**config.mk**
```make
export PLATFORM = ihp-sg13g2
export DESIGN_NAME = smem_store_arbiter
export DESIGN_NICKNAME = d
export VERILOG_FILES = /design/src/rtl/smem_store_arbiter.sv
export SDC_FILE = /design/constraint.sdc
export NUM_CORES = 2
export LEC_CHECK = 0
export ABC_AREA = 1
export ABC_CLOCK_PERIOD_IN_PS = 3200
export BUFFER_PORTS_ARGS = -buffer_cell sg13g2_buf_1
export CAP_MARGIN = 30
export CELL_PAD_IN_SITES_DETAIL_PLACEMENT = 1
export CELL_PAD_IN_SITES_GLOBAL_PLACEMENT = 1
export CORE_MARGIN = 25
export CORE_UTILIZATION = 46
export DETAILED_ROUTE_END_ITERATION = 8
export GPL_TIMING_DRIVEN = 0
export HOLD_SLACK_MARGIN = 0.02
export PLACE_DENSITY_LB_ADDON = 0.1
export REMOVE_ABC_BUFFERS = 1
export SLEW_MARGIN = 20
export SYNTH_ARGS = -nofsm -noshare
export SYNTH_HDL_FRONTEND = slang
export SYNTH_SLANG_ARGS = --single-unit
```
**constraint.sdc**
```tcl
create_clock -name clk -period 3.2 [get_ports clk]
set_input_delay 0.32 -clock clk [delete_from_list [all_inputs] [get_ports clk]]
set_output_delay 0.32 -clock clk [all_outputs]
set_load 0.1 [all_outputs]
```
**src/rtl/smem_store_arbiter.sv**
```systemverilog
// Shares one single-port buffer RAM between two buffered write streams (mem, curr) and a downstream reader.
// Each write stream is queued in a small FIFO, and a full FIFO raises stall back to the pipeline.
module smem_store_arbiter #(
    parameter int DEPTH  = 4,
    parameter int PW     = 256,
    parameter int RNW    = 6,
    parameter int AW     = 7,
    parameter int STARVE = 4
) (
    input  logic                 clk,
    input  logic                 rst,
    input  logic                 mem_valid,
    input  logic [PW-1:0]        mem_data,
    input  logic [AW-1:0]        mem_addr,
    input  logic [RNW-1:0]       mem_read,
    input  logic                 curr_valid,
    input  logic [PW-1:0]        curr_data,
    input  logic [AW-1:0]        curr_addr,
    input  logic [RNW-1:0]       curr_read,
    output logic                 stall,
    input  logic                 rd_req,
    input  logic [RNW+AW:0]      rd_addr,
    output logic                 rd_grant,
    output logic                 rd_valid,
    output logic [PW-1:0]        rd_data,
    output logic                 ram_en,
    output logic                 ram_we,
    output logic [RNW+AW:0]      ram_addr,
    output logic [PW-1:0]        ram_wdata,
    input  logic [PW-1:0]        ram_rdata
);
    localparam int RAW  = 1 + RNW + AW;
    localparam int EW   = RAW + PW;
    localparam int PTRW = (DEPTH > 1) ? $clog2(DEPTH) : 1;
    localparam int CW   = PTRW + 1;
    localparam int SW   = $clog2(STARVE + 1);

    logic [1:0]          in_valid;
    logic [1:0][EW-1:0]  in_entry;
    logic [1:0][EW-1:0]  head;
    logic [1:0]          full;
    logic [1:0]          nonempty;
    logic [1:0]          push;
    logic [1:0]          pop;

    logic                rr_ptr_reg;
    logic [SW-1:0]       starve_cnt_reg;
    logic                rd_valid_reg;
    logic [PW-1:0]       rd_hold_reg;

    logic                rd_grant_next;
    logic                wr_grant_next;
    logic                wr_sel_next;
    logic [EW-1:0]       sel_head;

    assign in_valid    = {curr_valid, mem_valid};
    assign in_entry[0] = {1'b0, mem_read, mem_addr, mem_data};
    assign in_entry[1] = {1'b1, curr_read, curr_addr, curr_data};
    assign stall       = |full;

    generate
        for (genvar gi = 0; gi < 2; gi++) begin : g_fifo
            logic [EW-1:0]   store [DEPTH];
            logic [PTRW-1:0] wr_ptr_reg;
            logic [PTRW-1:0] rd_ptr_reg;
            logic [CW-1:0]   cnt_reg;

            assign full[gi]     = (cnt_reg == CW'(DEPTH));
            assign nonempty[gi] = (cnt_reg != '0);
            assign push[gi]     = in_valid[gi] & ~stall;
            assign head[gi]     = store[rd_ptr_reg];

            // Storage carries no reset so it can map onto distributed RAM.
            always_ff @(posedge clk) begin
                if (push[gi])
                    store[wr_ptr_reg] <= in_entry[gi];
            end

            // DEPTH is a power of two, so natural pointer overflow is the modulo wrap.
            always_ff @(posedge clk or negedge rst) begin
                if (!rst) begin
                    wr_ptr_reg <= '0;
                    rd_ptr_reg <= '0;
                    cnt_reg    <= '0;
                end else begin
                    if (push[gi])
                        wr_ptr_reg <= wr_ptr_reg + 1'b1;
                    if (pop[gi])
                        rd_ptr_reg <= rd_ptr_reg + 1'b1;
                    if (push[gi] && !pop[gi])
                        cnt_reg <= cnt_reg + 1'b1;
                    else if (!push[gi] && pop[gi])
                        cnt_reg <= cnt_reg - 1'b1;
                end
            end
        end
    endgenerate

    // Grants are masked by reset so the port is quiet the moment reset is asserted.
    always_comb begin
        rd_grant_next = 1'b0;
        wr_grant_next = 1'b0;
        wr_sel_next   = 1'b0;
        if (rst) begin
            if (stall && (starve_cnt_reg >= SW'(STARVE))) begin
                wr_grant_next = 1'b1;
                wr_sel_next   = (&full) ? rr_ptr_reg : full[1];
            end else if (rd_req) begin
                rd_grant_next = 1'b1;
            end else if (|nonempty) begin
                wr_grant_next = 1'b1;
                wr_sel_next   = (&nonempty) ? rr_ptr_reg : nonempty[1];
            end
        end
    end

    assign pop       = {wr_grant_next & wr_sel_next, wr_grant_next & ~wr_sel_next};
    assign sel_head  = head[wr_sel_next];
    assign rd_grant  = rd_grant_next;
    assign ram_en    = rd_grant_next | wr_grant_next;
    assign ram_we    = wr_grant_next;
    assign ram_addr  = rd_grant_next ? rd_addr : (wr_grant_next ? sel_head[EW-1:PW] : '0);
    assign ram_wdata = wr_grant_next ? sel_head[PW-1:0] : '0;

    always_ff @(posedge clk or negedge rst) begin
        if (!rst) begin
            rr_ptr_reg     <= 1'b0;
            starve_cnt_reg <= '0;
            rd_valid_reg   <= 1'b0;
            rd_hold_reg    <= '0;
        end else begin
            if (wr_grant_next)
                rr_ptr_reg <= ~wr_sel_next;
            if (wr_grant_next || !stall)
                starve_cnt_reg <= '0;
            else if (rd_grant_next && (starve_cnt_reg < SW'(STARVE)))
                starve_cnt_reg <= starve_cnt_reg + 1'b1;
            rd_valid_reg <= rd_grant_next;
            if (rd_valid_reg)
                rd_hold_reg <= ram_rdata;
        end
    end

    // Read data is presented in the rd_valid cycle and held afterwards.
    assign rd_valid = rd_valid_reg;
    assign rd_data  = rd_valid_reg ? ram_rdata : rd_hold_reg;

endmodule

```
**ihp-sg13g2_excerpts/config.mk**
```make
# Some lines of ihp-sg13g2/config.mk
# A value set with ?= is a default, which the design's own settings replace.
export DONT_USE_CELLS += \
sg13g2_lgcp_1 \
sg13g2_sighold \
sg13g2_slgcp_1 \
sg13g2_dfrbp_2
export MIN_ROUTING_LAYER    ?= Metal2
export MAX_ROUTING_LAYER    ?= Metal5
```
**ihp-sg13g2_excerpts/tech.lef**
```lef
# Some lines of ihp-sg13g2/lef/sg13g2_tech.lef
LAYER Metal2
  TYPE ROUTING ;
  DIRECTION VERTICAL ;
  PITCH 0.48 ;
  WIDTH 0.20 ;
END Metal2
LAYER Metal3
  TYPE ROUTING ;
  DIRECTION HORIZONTAL ;
  PITCH 0.42 ;
  WIDTH 0.20 ;
END Metal3
LAYER Metal4
  TYPE ROUTING ;
  DIRECTION VERTICAL ;
  PITCH 0.48 ;
  WIDTH 0.20 ;
END Metal4
LAYER Metal5
  TYPE ROUTING ;
  DIRECTION HORIZONTAL ;
  PITCH 0.42 ;
  WIDTH 0.20 ;
END Metal5
# Some lines of ihp-sg13g2/lef/sg13g2_stdcell.lef
SITE CoreSite
  CLASS CORE ;
  SIZE 0.48 BY 3.78 ;
END CoreSite
```
**ihp-sg13g2_excerpts/setRC.tcl**
```tcl
# Some lines of ihp-sg13g2/setRC.tcl
# Resistance in kohm and capacitance in pF, per um of wire. Final timing uses extracted values instead.
set_layer_rc -layer Metal2 -resistance 2.53519E-03 -capacitance 1.69121E-04
set_layer_rc -layer Metal3 -resistance 1.54329E-03 -capacitance 1.82832E-04
set_layer_rc -layer Metal4 -resistance 6.31424E-04 -capacitance 1.66454E-04
set_layer_rc -layer Metal5 -resistance 6.84051E-04 -capacitance 8.57431E-05
set_wire_rc -signal -resistance 2.07259E-03 -capacitance 1.73072E-04
set_wire_rc -clock -resistance 2.48603E-03 -capacitance 1.44812E-04
```
**ihp-sg13g2_excerpts/cells.lib**
```liberty
/* Excerpt of the cell library that the flow read, with its values unchanged. It holds, for a
   selection of cell families, the type with the most instances after synthesis. It also covers part
   of the worst setup path after synthesis. Delay tables are given for some arcs of that path, cut
   to the rows and columns near its slews and loads. Further tables are examples, with their first
   few index points only. Everything else is left out. */
/* ihp-sg13g2/lib/sg13g2_stdcell_typ_1p20V_25C.lib */
library (sg13g2_stdcell_typ_1p20V_25C) {
  delay_model : table_lookup;
  capacitive_load_unit (1,pf);
  leakage_power_unit : "1pW";
  time_unit : "1ns";
  voltage_unit : "1V";
  nom_temperature : 25;
  nom_voltage : 1.2;
  operating_conditions (sg13g2_stdcell_typ_1p20V_25C) {
    process : 1;
    temperature : 25;
    voltage : 1.2;
  }
  lu_table_template (TIMING_DELAY_7x7ds1) {
    variable_1 : input_net_transition;
    variable_2 : total_output_net_capacitance;
  }
  power_lut_template (passive_POWER_7x1ds1) {
    variable_1 : input_transition_time;
  }
  cell (sg13g2_a22oi_1) {
    area : 10.8486;
    cell_leakage_power : 138.865;
    pin (Y) {
      direction : "output";
      function : "!((A1*A2)+(B1*B2))";
      max_capacitance : 0.3;
    }
    pin (A1) {
      direction : "input";
      capacitance : 0.00310361;
    }
    pin (A2) {
      direction : "input";
      capacitance : 0.00309569;
    }
    pin (B1) {
      direction : "input";
      capacitance : 0.00303787;
    }
    pin (B2) {
      direction : "input";
      capacitance : 0.00301539;
    }
  }
  cell (sg13g2_and3_1) {
    area : 12.7008;
    pin (X) {
      direction : "output";
      function : "(A*B*C)";
      max_capacitance : 0.3;
      timing () {
        related_pin : "A";
        timing_sense : positive_unate;
        timing_type : combinational;
        cell_fall (TIMING_DELAY_7x7ds1) {
          index_1 ("0.0186, 0.0966, 0.174");
          index_2 ("0.001, 0.0234");
          values ( \
            "0.0603311, 0.11736", \
            "0.0950463, 0.153547", \
            "0.117302, 0.177467" \
          );
        }
      }
    }
    pin (A) {
      direction : "input";
      capacitance : 0.00253572;
    }
    pin (B) {
      direction : "input";
      capacitance : 0.00251441;
    }
    pin (C) {
      direction : "input";
      capacitance : 0.00252248;
    }
  }
  cell (sg13g2_buf_8) {
    area : 23.5872;
    pin (X) {
      direction : "output";
      function : "A";
      max_capacitance : 2.4;
      timing () {
        related_pin : "A";
        timing_sense : positive_unate;
        timing_type : combinational;
        cell_rise (TIMING_DELAY_7x7ds1) {
          index_1 ("0.0186, 0.0966");
          index_2 ("0.001, 0.1872");
          values ( \
            "0.0558704, 0.128711", \
            "0.0936785, 0.167695" \
          );
        }
      }
    }
    pin (A) {
      direction : "input";
      capacitance : 0.00856578;
    }
  }
  cell (sg13g2_dfrbpq_1) {
    area : 48.9888;
    cell_leakage_power : 510.516;
    pin (Q) {
      direction : "output";
      function : "IQ";
      max_capacitance : 0.3;
      timing () {
        related_pin : "CLK";
        timing_sense : non_unate;
        timing_type : rising_edge;
        cell_fall (TIMING_DELAY_7x7ds1) {
          index_1 ("0.0186, 0.0966, 0.174");
          index_2 ("0.001, 0.0234");
          values ( \
            "0.154285, 0.209118", \
            "0.191894, 0.246853", \
            "0.217177, 0.272107" \
          );
        }
      }
    }
    pin (CLK) {
      direction : "input";
      capacitance : 0.00276968;
      internal_power () {
        rise_power (passive_POWER_7x1ds1) {
          index_1 ("0.0186, 0.0966, 0.174");
          values ( \
            "0.0110468, 0.0106605, 0.0106869" \
          );
        }
      }
    }
    pin (D) {
      direction : "input";
      capacitance : 0.00141962;
    }
    pin (RESET_B) {
      direction : "input";
      capacitance : 0.00508666;
    }
    ff (IQ,IQN) {
      clear : "RESET_B'";
      clocked_on : "CLK";
      next_state : "D";
    }
  }
  cell (sg13g2_inv_1) {
    area : 5.4432;
    cell_leakage_power : 63.0032;
    pin (Y) {
      direction : "output";
      function : "!(A)";
      max_capacitance : 0.3;
    }
    pin (A) {
      direction : "input";
      capacitance : 0.00286745;
    }
  }
  cell (sg13g2_nand2_1) {
    area : 7.2576;
    cell_leakage_power : 81.2456;
    pin (Y) {
      direction : "output";
      function : "!(A*B)";
      max_capacitance : 0.3;
    }
    pin (A) {
      direction : "input";
      capacitance : 0.00288593;
    }
    pin (B) {
      direction : "input";
      capacitance : 0.00297812;
    }
  }
  cell (sg13g2_nand2_2) {
    area : 10.8864;
    pin (Y) {
      direction : "output";
      function : "!(A*B)";
      max_capacitance : 0.6;
      timing () {
        related_pin : "A";
        timing_sense : negative_unate;
        timing_type : combinational;
        cell_fall (TIMING_DELAY_7x7ds1) {
          index_1 ("0.0186, 0.0966, 0.174, 0.3294, 0.6408");
          index_2 ("0.001, 0.0468");
          values ( \
            "0.027759, 0.128487", \
            "0.0486642, 0.169885", \
            "0.0604594, 0.205843", \
            "0.0763355, 0.262417", \
            "0.099341, 0.346731" \
          );
        }
      }
    }
    pin (A) {
      direction : "input";
      capacitance : 0.00559162;
    }
    pin (B) {
      direction : "input";
      capacitance : 0.00571313;
    }
  }
  cell (sg13g2_o21ai_1) {
    area : 9.072;
    cell_leakage_power : 126.64;
    pin (Y) {
      direction : "output";
      function : "!((A1+A2)*B1)";
      max_capacitance : 0.3;
    }
    pin (A1) {
      direction : "input";
      capacitance : 0.00337155;
    }
    pin (A2) {
      direction : "input";
      capacitance : 0.0033406;
    }
    pin (B1) {
      direction : "input";
      capacitance : 0.00320963;
    }
  }
}
```
Use of the excerpt's cells after synthesis --
Cells by type:
- dfrbpq_1 | number 2427, total area 118895.8 sq um
- o21ai_1 | number 2208, total area 20031.0 sq um
- nand2_1 | number 2180, total area 15821.6 sq um
- a22oi_1 | number 840, total area 9112.8 sq um
- inv_1 | number 604, total area 3287.7 sq um
- and3_1 | number 455, total area 5778.9 sq um
- buf_8 | number 342, total area 8066.8 sq um
- nand2_2 | number 14, total area 152.4 sq um
- types not in the excerpt (23) | number 1858, total area 21845.4 sq um
- total | number 10928, total area 202992.4 sq um

Worst setup path after synthesis, arc by arc --
No wires, ideal clock.
Start of the path: path type register to output, launch clock arrival 0.0000 ns
Arcs:
- dfrbpq_1 | pins CLK->Q, edge in and out rise->fall, slew at the input 0.0000 ns, fanout 3, load 0.0144 pF, arc delay 0.1780 ns
- nor2_2 | pins A->Y, edge in and out fall->rise, slew at the input 0.0528 ns, fanout 1, load 0.0039 pF, arc delay 0.0586 ns
- buf_4 | pins A->X, edge in and out rise->rise, slew at the input 0.0388 ns, fanout 6, load 0.0206 pF, arc delay 0.0978 ns
- nand2_2 | pins A->Y, edge in and out rise->fall, slew at the input 0.0385 ns, fanout 1, load 0.0055 pF, arc delay 0.0434 ns
- nand2_2 | pins B->Y, edge in and out fall->rise, slew at the input 0.0328 ns, fanout 3, load 0.1171 pF, arc delay 0.1963 ns
- nand2_2 | pins A->Y, edge in and out rise->fall, slew at the input 0.2492 ns, fanout 5, load 0.0232 pF, arc delay 0.1480 ns
- a21oi_2 | pins A2->Y, edge in and out fall->rise, slew at the input 0.1161 ns, fanout 1, load 0.0087 pF, arc delay 0.1067 ns
- buf_8 | pins A->X, edge in and out rise->rise, slew at the input 0.0699 ns, fanout 5, load 0.0406 pF, arc delay 0.0964 ns
- nor2_2 | pins B->Y, edge in and out rise->fall, slew at the input 0.0356 ns, fanout 1, load 0.0168 pF, arc delay 0.0466 ns
- buf_16 | pins A->X, edge in and out fall->fall, slew at the input 0.0445 ns, fanout 7, load 0.0826 pF, arc delay 0.0900 ns
- buf_4 | pins A->X, edge in and out fall->fall, slew at the input 0.0320 ns, fanout 10, load 0.0254 pF, arc delay 0.0859 ns
- and3_1 | pins A->X, edge in and out fall->fall, slew at the input 0.0346 ns, fanout 1, load 0.0028 pF, arc delay 0.0721 ns
- nor3_1 | pins C->Y, edge in and out fall->rise, slew at the input 0.0226 ns, fanout 1, load 0.1000 pF, arc delay 0.9271 ns
At the end point: arrival 2.1469 ns, required time 2.8800 ns, path slack 0.7331 ns

==> summary.md <==
| Metric | Value |
|---|---|
| Layout area overhead | `26.2%` |
| Max Clock Freq | `0.333 GHz` |
| Cells after synthesis | `10,900` |
| Vias per inst | `6.26` |
| Metal4 wire len | `43,100 um` |
| Initial antenna violation count | `54` |
| Mean Syn Cell Area | `18.6 um2` |
| Worst R2R Setup Slack | `0.20 ns` |
| TritonRoute pass-1 iters | `5` |
| Area of the mapped netlist | `203,000 um2` |
| Largest net degree at the start of global routing | `17` |
| HP Class | `primary input to flip-flop` |
| Final setup violation count | `0` |
| Hold WS | `0.143 ns` |
| Routed Antenna Nets | `0` |
| CTS buffer count | `385` |
| CTS clk-pin slew, worst paths | `0.02 ns` |
| Ys flop type | `dfrbpq_1` |
| Max-cap viol count | `0` |
| Final min period | `3.00 ns` |
| Clk sink count | `2,427` |
| Vias in the first global route | `103,000` |
| Die width | `714 um` |
| Pwr dens | `504 nW/um2` |
| Final hold violation count | `0` |
| Share of cells above drive strength 1 | `7.30%` |
| Period utilization | `93.7%` |
| Metal2 Wirelength | `334,000 um` |
| Max Clock Skew | `0.0161 ns` |
| Hold Crit Depth | `3` |
| Leak | `11,600 nW` |
| Global-route wire length before repair | `950,000 um` |
| Largest fanout on the critical path | `8` |
| Sequential fraction of the synthesis area | `58.6%` |
| Row count | `175` |
| Metal3 WL | `311,000 um` |
| Worst slew pin tran | `0.611 ns` |
| Initial drt markers | `7,339` |
| RePlAce Congestion | `0.761` |
| RR Endpoint | `g_fifo[0].store[0][228]$_DFFE_PP_` |
| Outcome | `finished with violations` |
| WL per Instance | `43.0 um` |
| Clock Tree Buf Depth | `4` |
| # nets final | `16,800` |
| Htree depth | `6` |
| CORE AREA | `439,000 um2` |
| Die area | `510,000 um2` |
| HP Start | `mem_data[251]` |
| Critical Path Sink Type | `flip-flop` |
| Synth Warn # | `1` |
| Slew HR | `75.6%` |
| Tap cells | `0` |
| Reg-to-reg startpoint | `g_fifo[1].cnt_reg[0]$_DFFE_PN0P_` |
| Die span in y | `714 um` |
| Crit path launch type | `flip-flop` |
| Setup_tns | `0 ns` |
| Hold Path End | `g_fifo[0].store[2][251]$_DFFE_PP_` |
| Data arrival, critical path | `3.33 ns` |
| Critical path class | `flip-flop to flip-flop` |
| DPL Wire Length | `521,000 um` |
| TritonCTS clock tree | `done` |
| WL final | `690,000 um` |
| Post-synthesis register bit count | `2,427` |
| Data required time at the worst endpoint | `3.53 ns` |
| I/O Buffers | `1,343` |
| Largest register FFs | `2,152` |
| Synth unique cells | `31` |
| Boundary pin count | `1,344` |
| Via count | `100,000` |
| Total global-route track usage | `16.7%` |
| Slew Viols, Final | `0` |
| RSZ-0062 raised after global routing | `yes` |
| DRC | `0` |
| Clock insertion delay at the later pin of the skew report | `0.48 ns` |
| Total grt overflow | `0` |
| Failing checks | `fanout limit` |
| Initial core utilization | `46.2%` |
| Max-fanout violation count | `1` |
| Max VDD drop | `16,000 uV` |
| Worst r2r path cells | `15` |
| Root buf cell | `buf_16` |
[metrics by stage]
stage / area, um2 / util [%] / instances / power, W / setup WS, ns
2_1_floorplan: 204000 / - / 12200 / 0.0887 / -5.45
3_3_place_gp: 214000 / 48.6 / 13500 / 0.0963 / -24.51
3_5_place_dp: 224000 / 50.9 / 14900 / 0.0987 / -1.08
4_1_cts: 255000 / 58.2 / 16000 / 0.128 / -0.00204
5_1_grt: 256000 / 58.3 / 16000 / 0.134 / -0.00669
6_report: 256000 / 58.3 / 16000 / 0.129 / 0.201
[cells in the final DEF, fill, tap and decap left out]
cell type	count
inv_1	600
mux2_1	256
tiehi	2152
buf_2	387
inv_4	3
nand2_1	2178
a21o_1	1
buf_1	2158
nor2b_1	398
and2_1	2
nor3_1	35
o21ai_1	2208
xor2_1	2
dfrbpq_2	1
nand3_1	130
and3_1	455
buf_4	132
buf_16	403
a21oi_2	2
nor2b_2	2
a21oi_1	15
dlygate4sd3_1	740
dfrbpq_1	2426
xnor2_1	8
buf_8	35
a22oi_1	840
nor4_1	4
nor3_2	180
nor2_1	238
inv_2	4
nand2_2	16
nor2_2	7
antennanp	5
nand2b_1	26
[final cells by class]
| cell class | instances | area [um2] |
|---|---|---|
| diodes | 5 | 27.2 |
| flip-flops and latches | 2427 | 119000 |
| inverters | 607 | 3330 |
| repair buffers | 3453 | 34000 |
| fillers | 27900 | 183000 |
| tie cells | 2152 | 15600 |
| clock buffers | 402 | 18200 |
| multi-input cells | 7003 | 66100 |
[routing by layer]
metal   global-route usage, %  part of all wire [%]
Metal2                   38.4                    48
Metal3                   27.3                    45
Metal4                   2.07                   6.2
Metal5                 0.0497                  0.27
[where the power goes]
group | internal [W] | total, W | switching (W)
Sequential | 0.0586 | 0.0628 | 0.00414
Combinational | 0.0114 | 0.0385 | 0.0270
Clock | 0.0183 | 0.0280 | 0.00973
Total | 0.0883 | 0.129 | 0.0409
[cell usage after synthesis (8+ instances only)]
library cell  instances  area, um2
nand2_2              14        152
mux2_1              256       4640
o21ai_1            2208      20000
buf_1               134        973
buf_8               342       8070
xnor2_1               8        116
and3_1              455       5780
nor3_2              170       2780
dfrbpq_1           2427     119000
nand2_1            2180      15800
buf_2               174       1580
nor2_1              238       1730
nor3_1               45        408
buf_4               217       3150
nand2b_1             26        236
a22oi_1             840       9110
buf_16               23       1040
a21oi_1              15        136
inv_1               604       3290
nand3_1             130       1180
nor2b_1             398       3610
[repair_timing]
item | 4_1_cts | 5_1_grt
setup endpoints to repair | 272 | 276
cloned | 0 | 0
hold endpoints to repair | 2163 | 0
gates resized for setup | 597 | 169
pin swaps | 9 | 11
hold buffers | 740 | 0
setup buffers | 2 | 8
[worst max-delay path, cell delays in order (launching register included)]
cell      delay, ns
dfrbpq_1       0.20
nor2_2         0.15
nand2_2        0.07
nand2_2        0.07
inv_4          0.05
nand2_2        0.10
nor2_2         0.06
nand2_1        0.15
buf_1          0.33
buf_1          0.30
buf_1          0.27
buf_1          0.32
buf_1          0.35
buf_1          0.27
nand2_1        0.10
o21ai_1        0.06
[how the worst max path moves through the flow]
stage	end	startpoint	slack, ns
after global routing	ram_wdata[58]	g_fifo[1].cnt_reg[0]$_DFFE_PN0P_	-0.007
after detailed placement	ram_wdata[175]	rst	-1.08
after CTS	ram_wdata[122]	g_fifo[1].rd_ptr_reg[0]$_DFFE_PN0P_	-0.002
after floorplan	g_fifo[0].store[1][0]$_DFFE_PP_	g_fifo[1].cnt_reg[0]$_DFFE_PN0P_	-5.45
after global placement	ram_wdata[21]	rst	-24.51
final	g_fifo[0].store[0][228]$_DFFE_PP_	g_fifo[1].cnt_reg[0]$_DFFE_PN0P_	0.20
[cell families after synthesis]
logic type	count (synthesis)	share of synthesized area [%]
flip-flops	2427	58.6
XOR/XNOR	10	0.0715
AND/OR/NAND/NOR	3671	15.7
multiplexers	256	2.29
other	1	0.00358
AO/OA/AOI/OAI	3066	14.4
buffers and inverters	1497	8.93
Note: power is estimated with default switching activity, not from simulation.
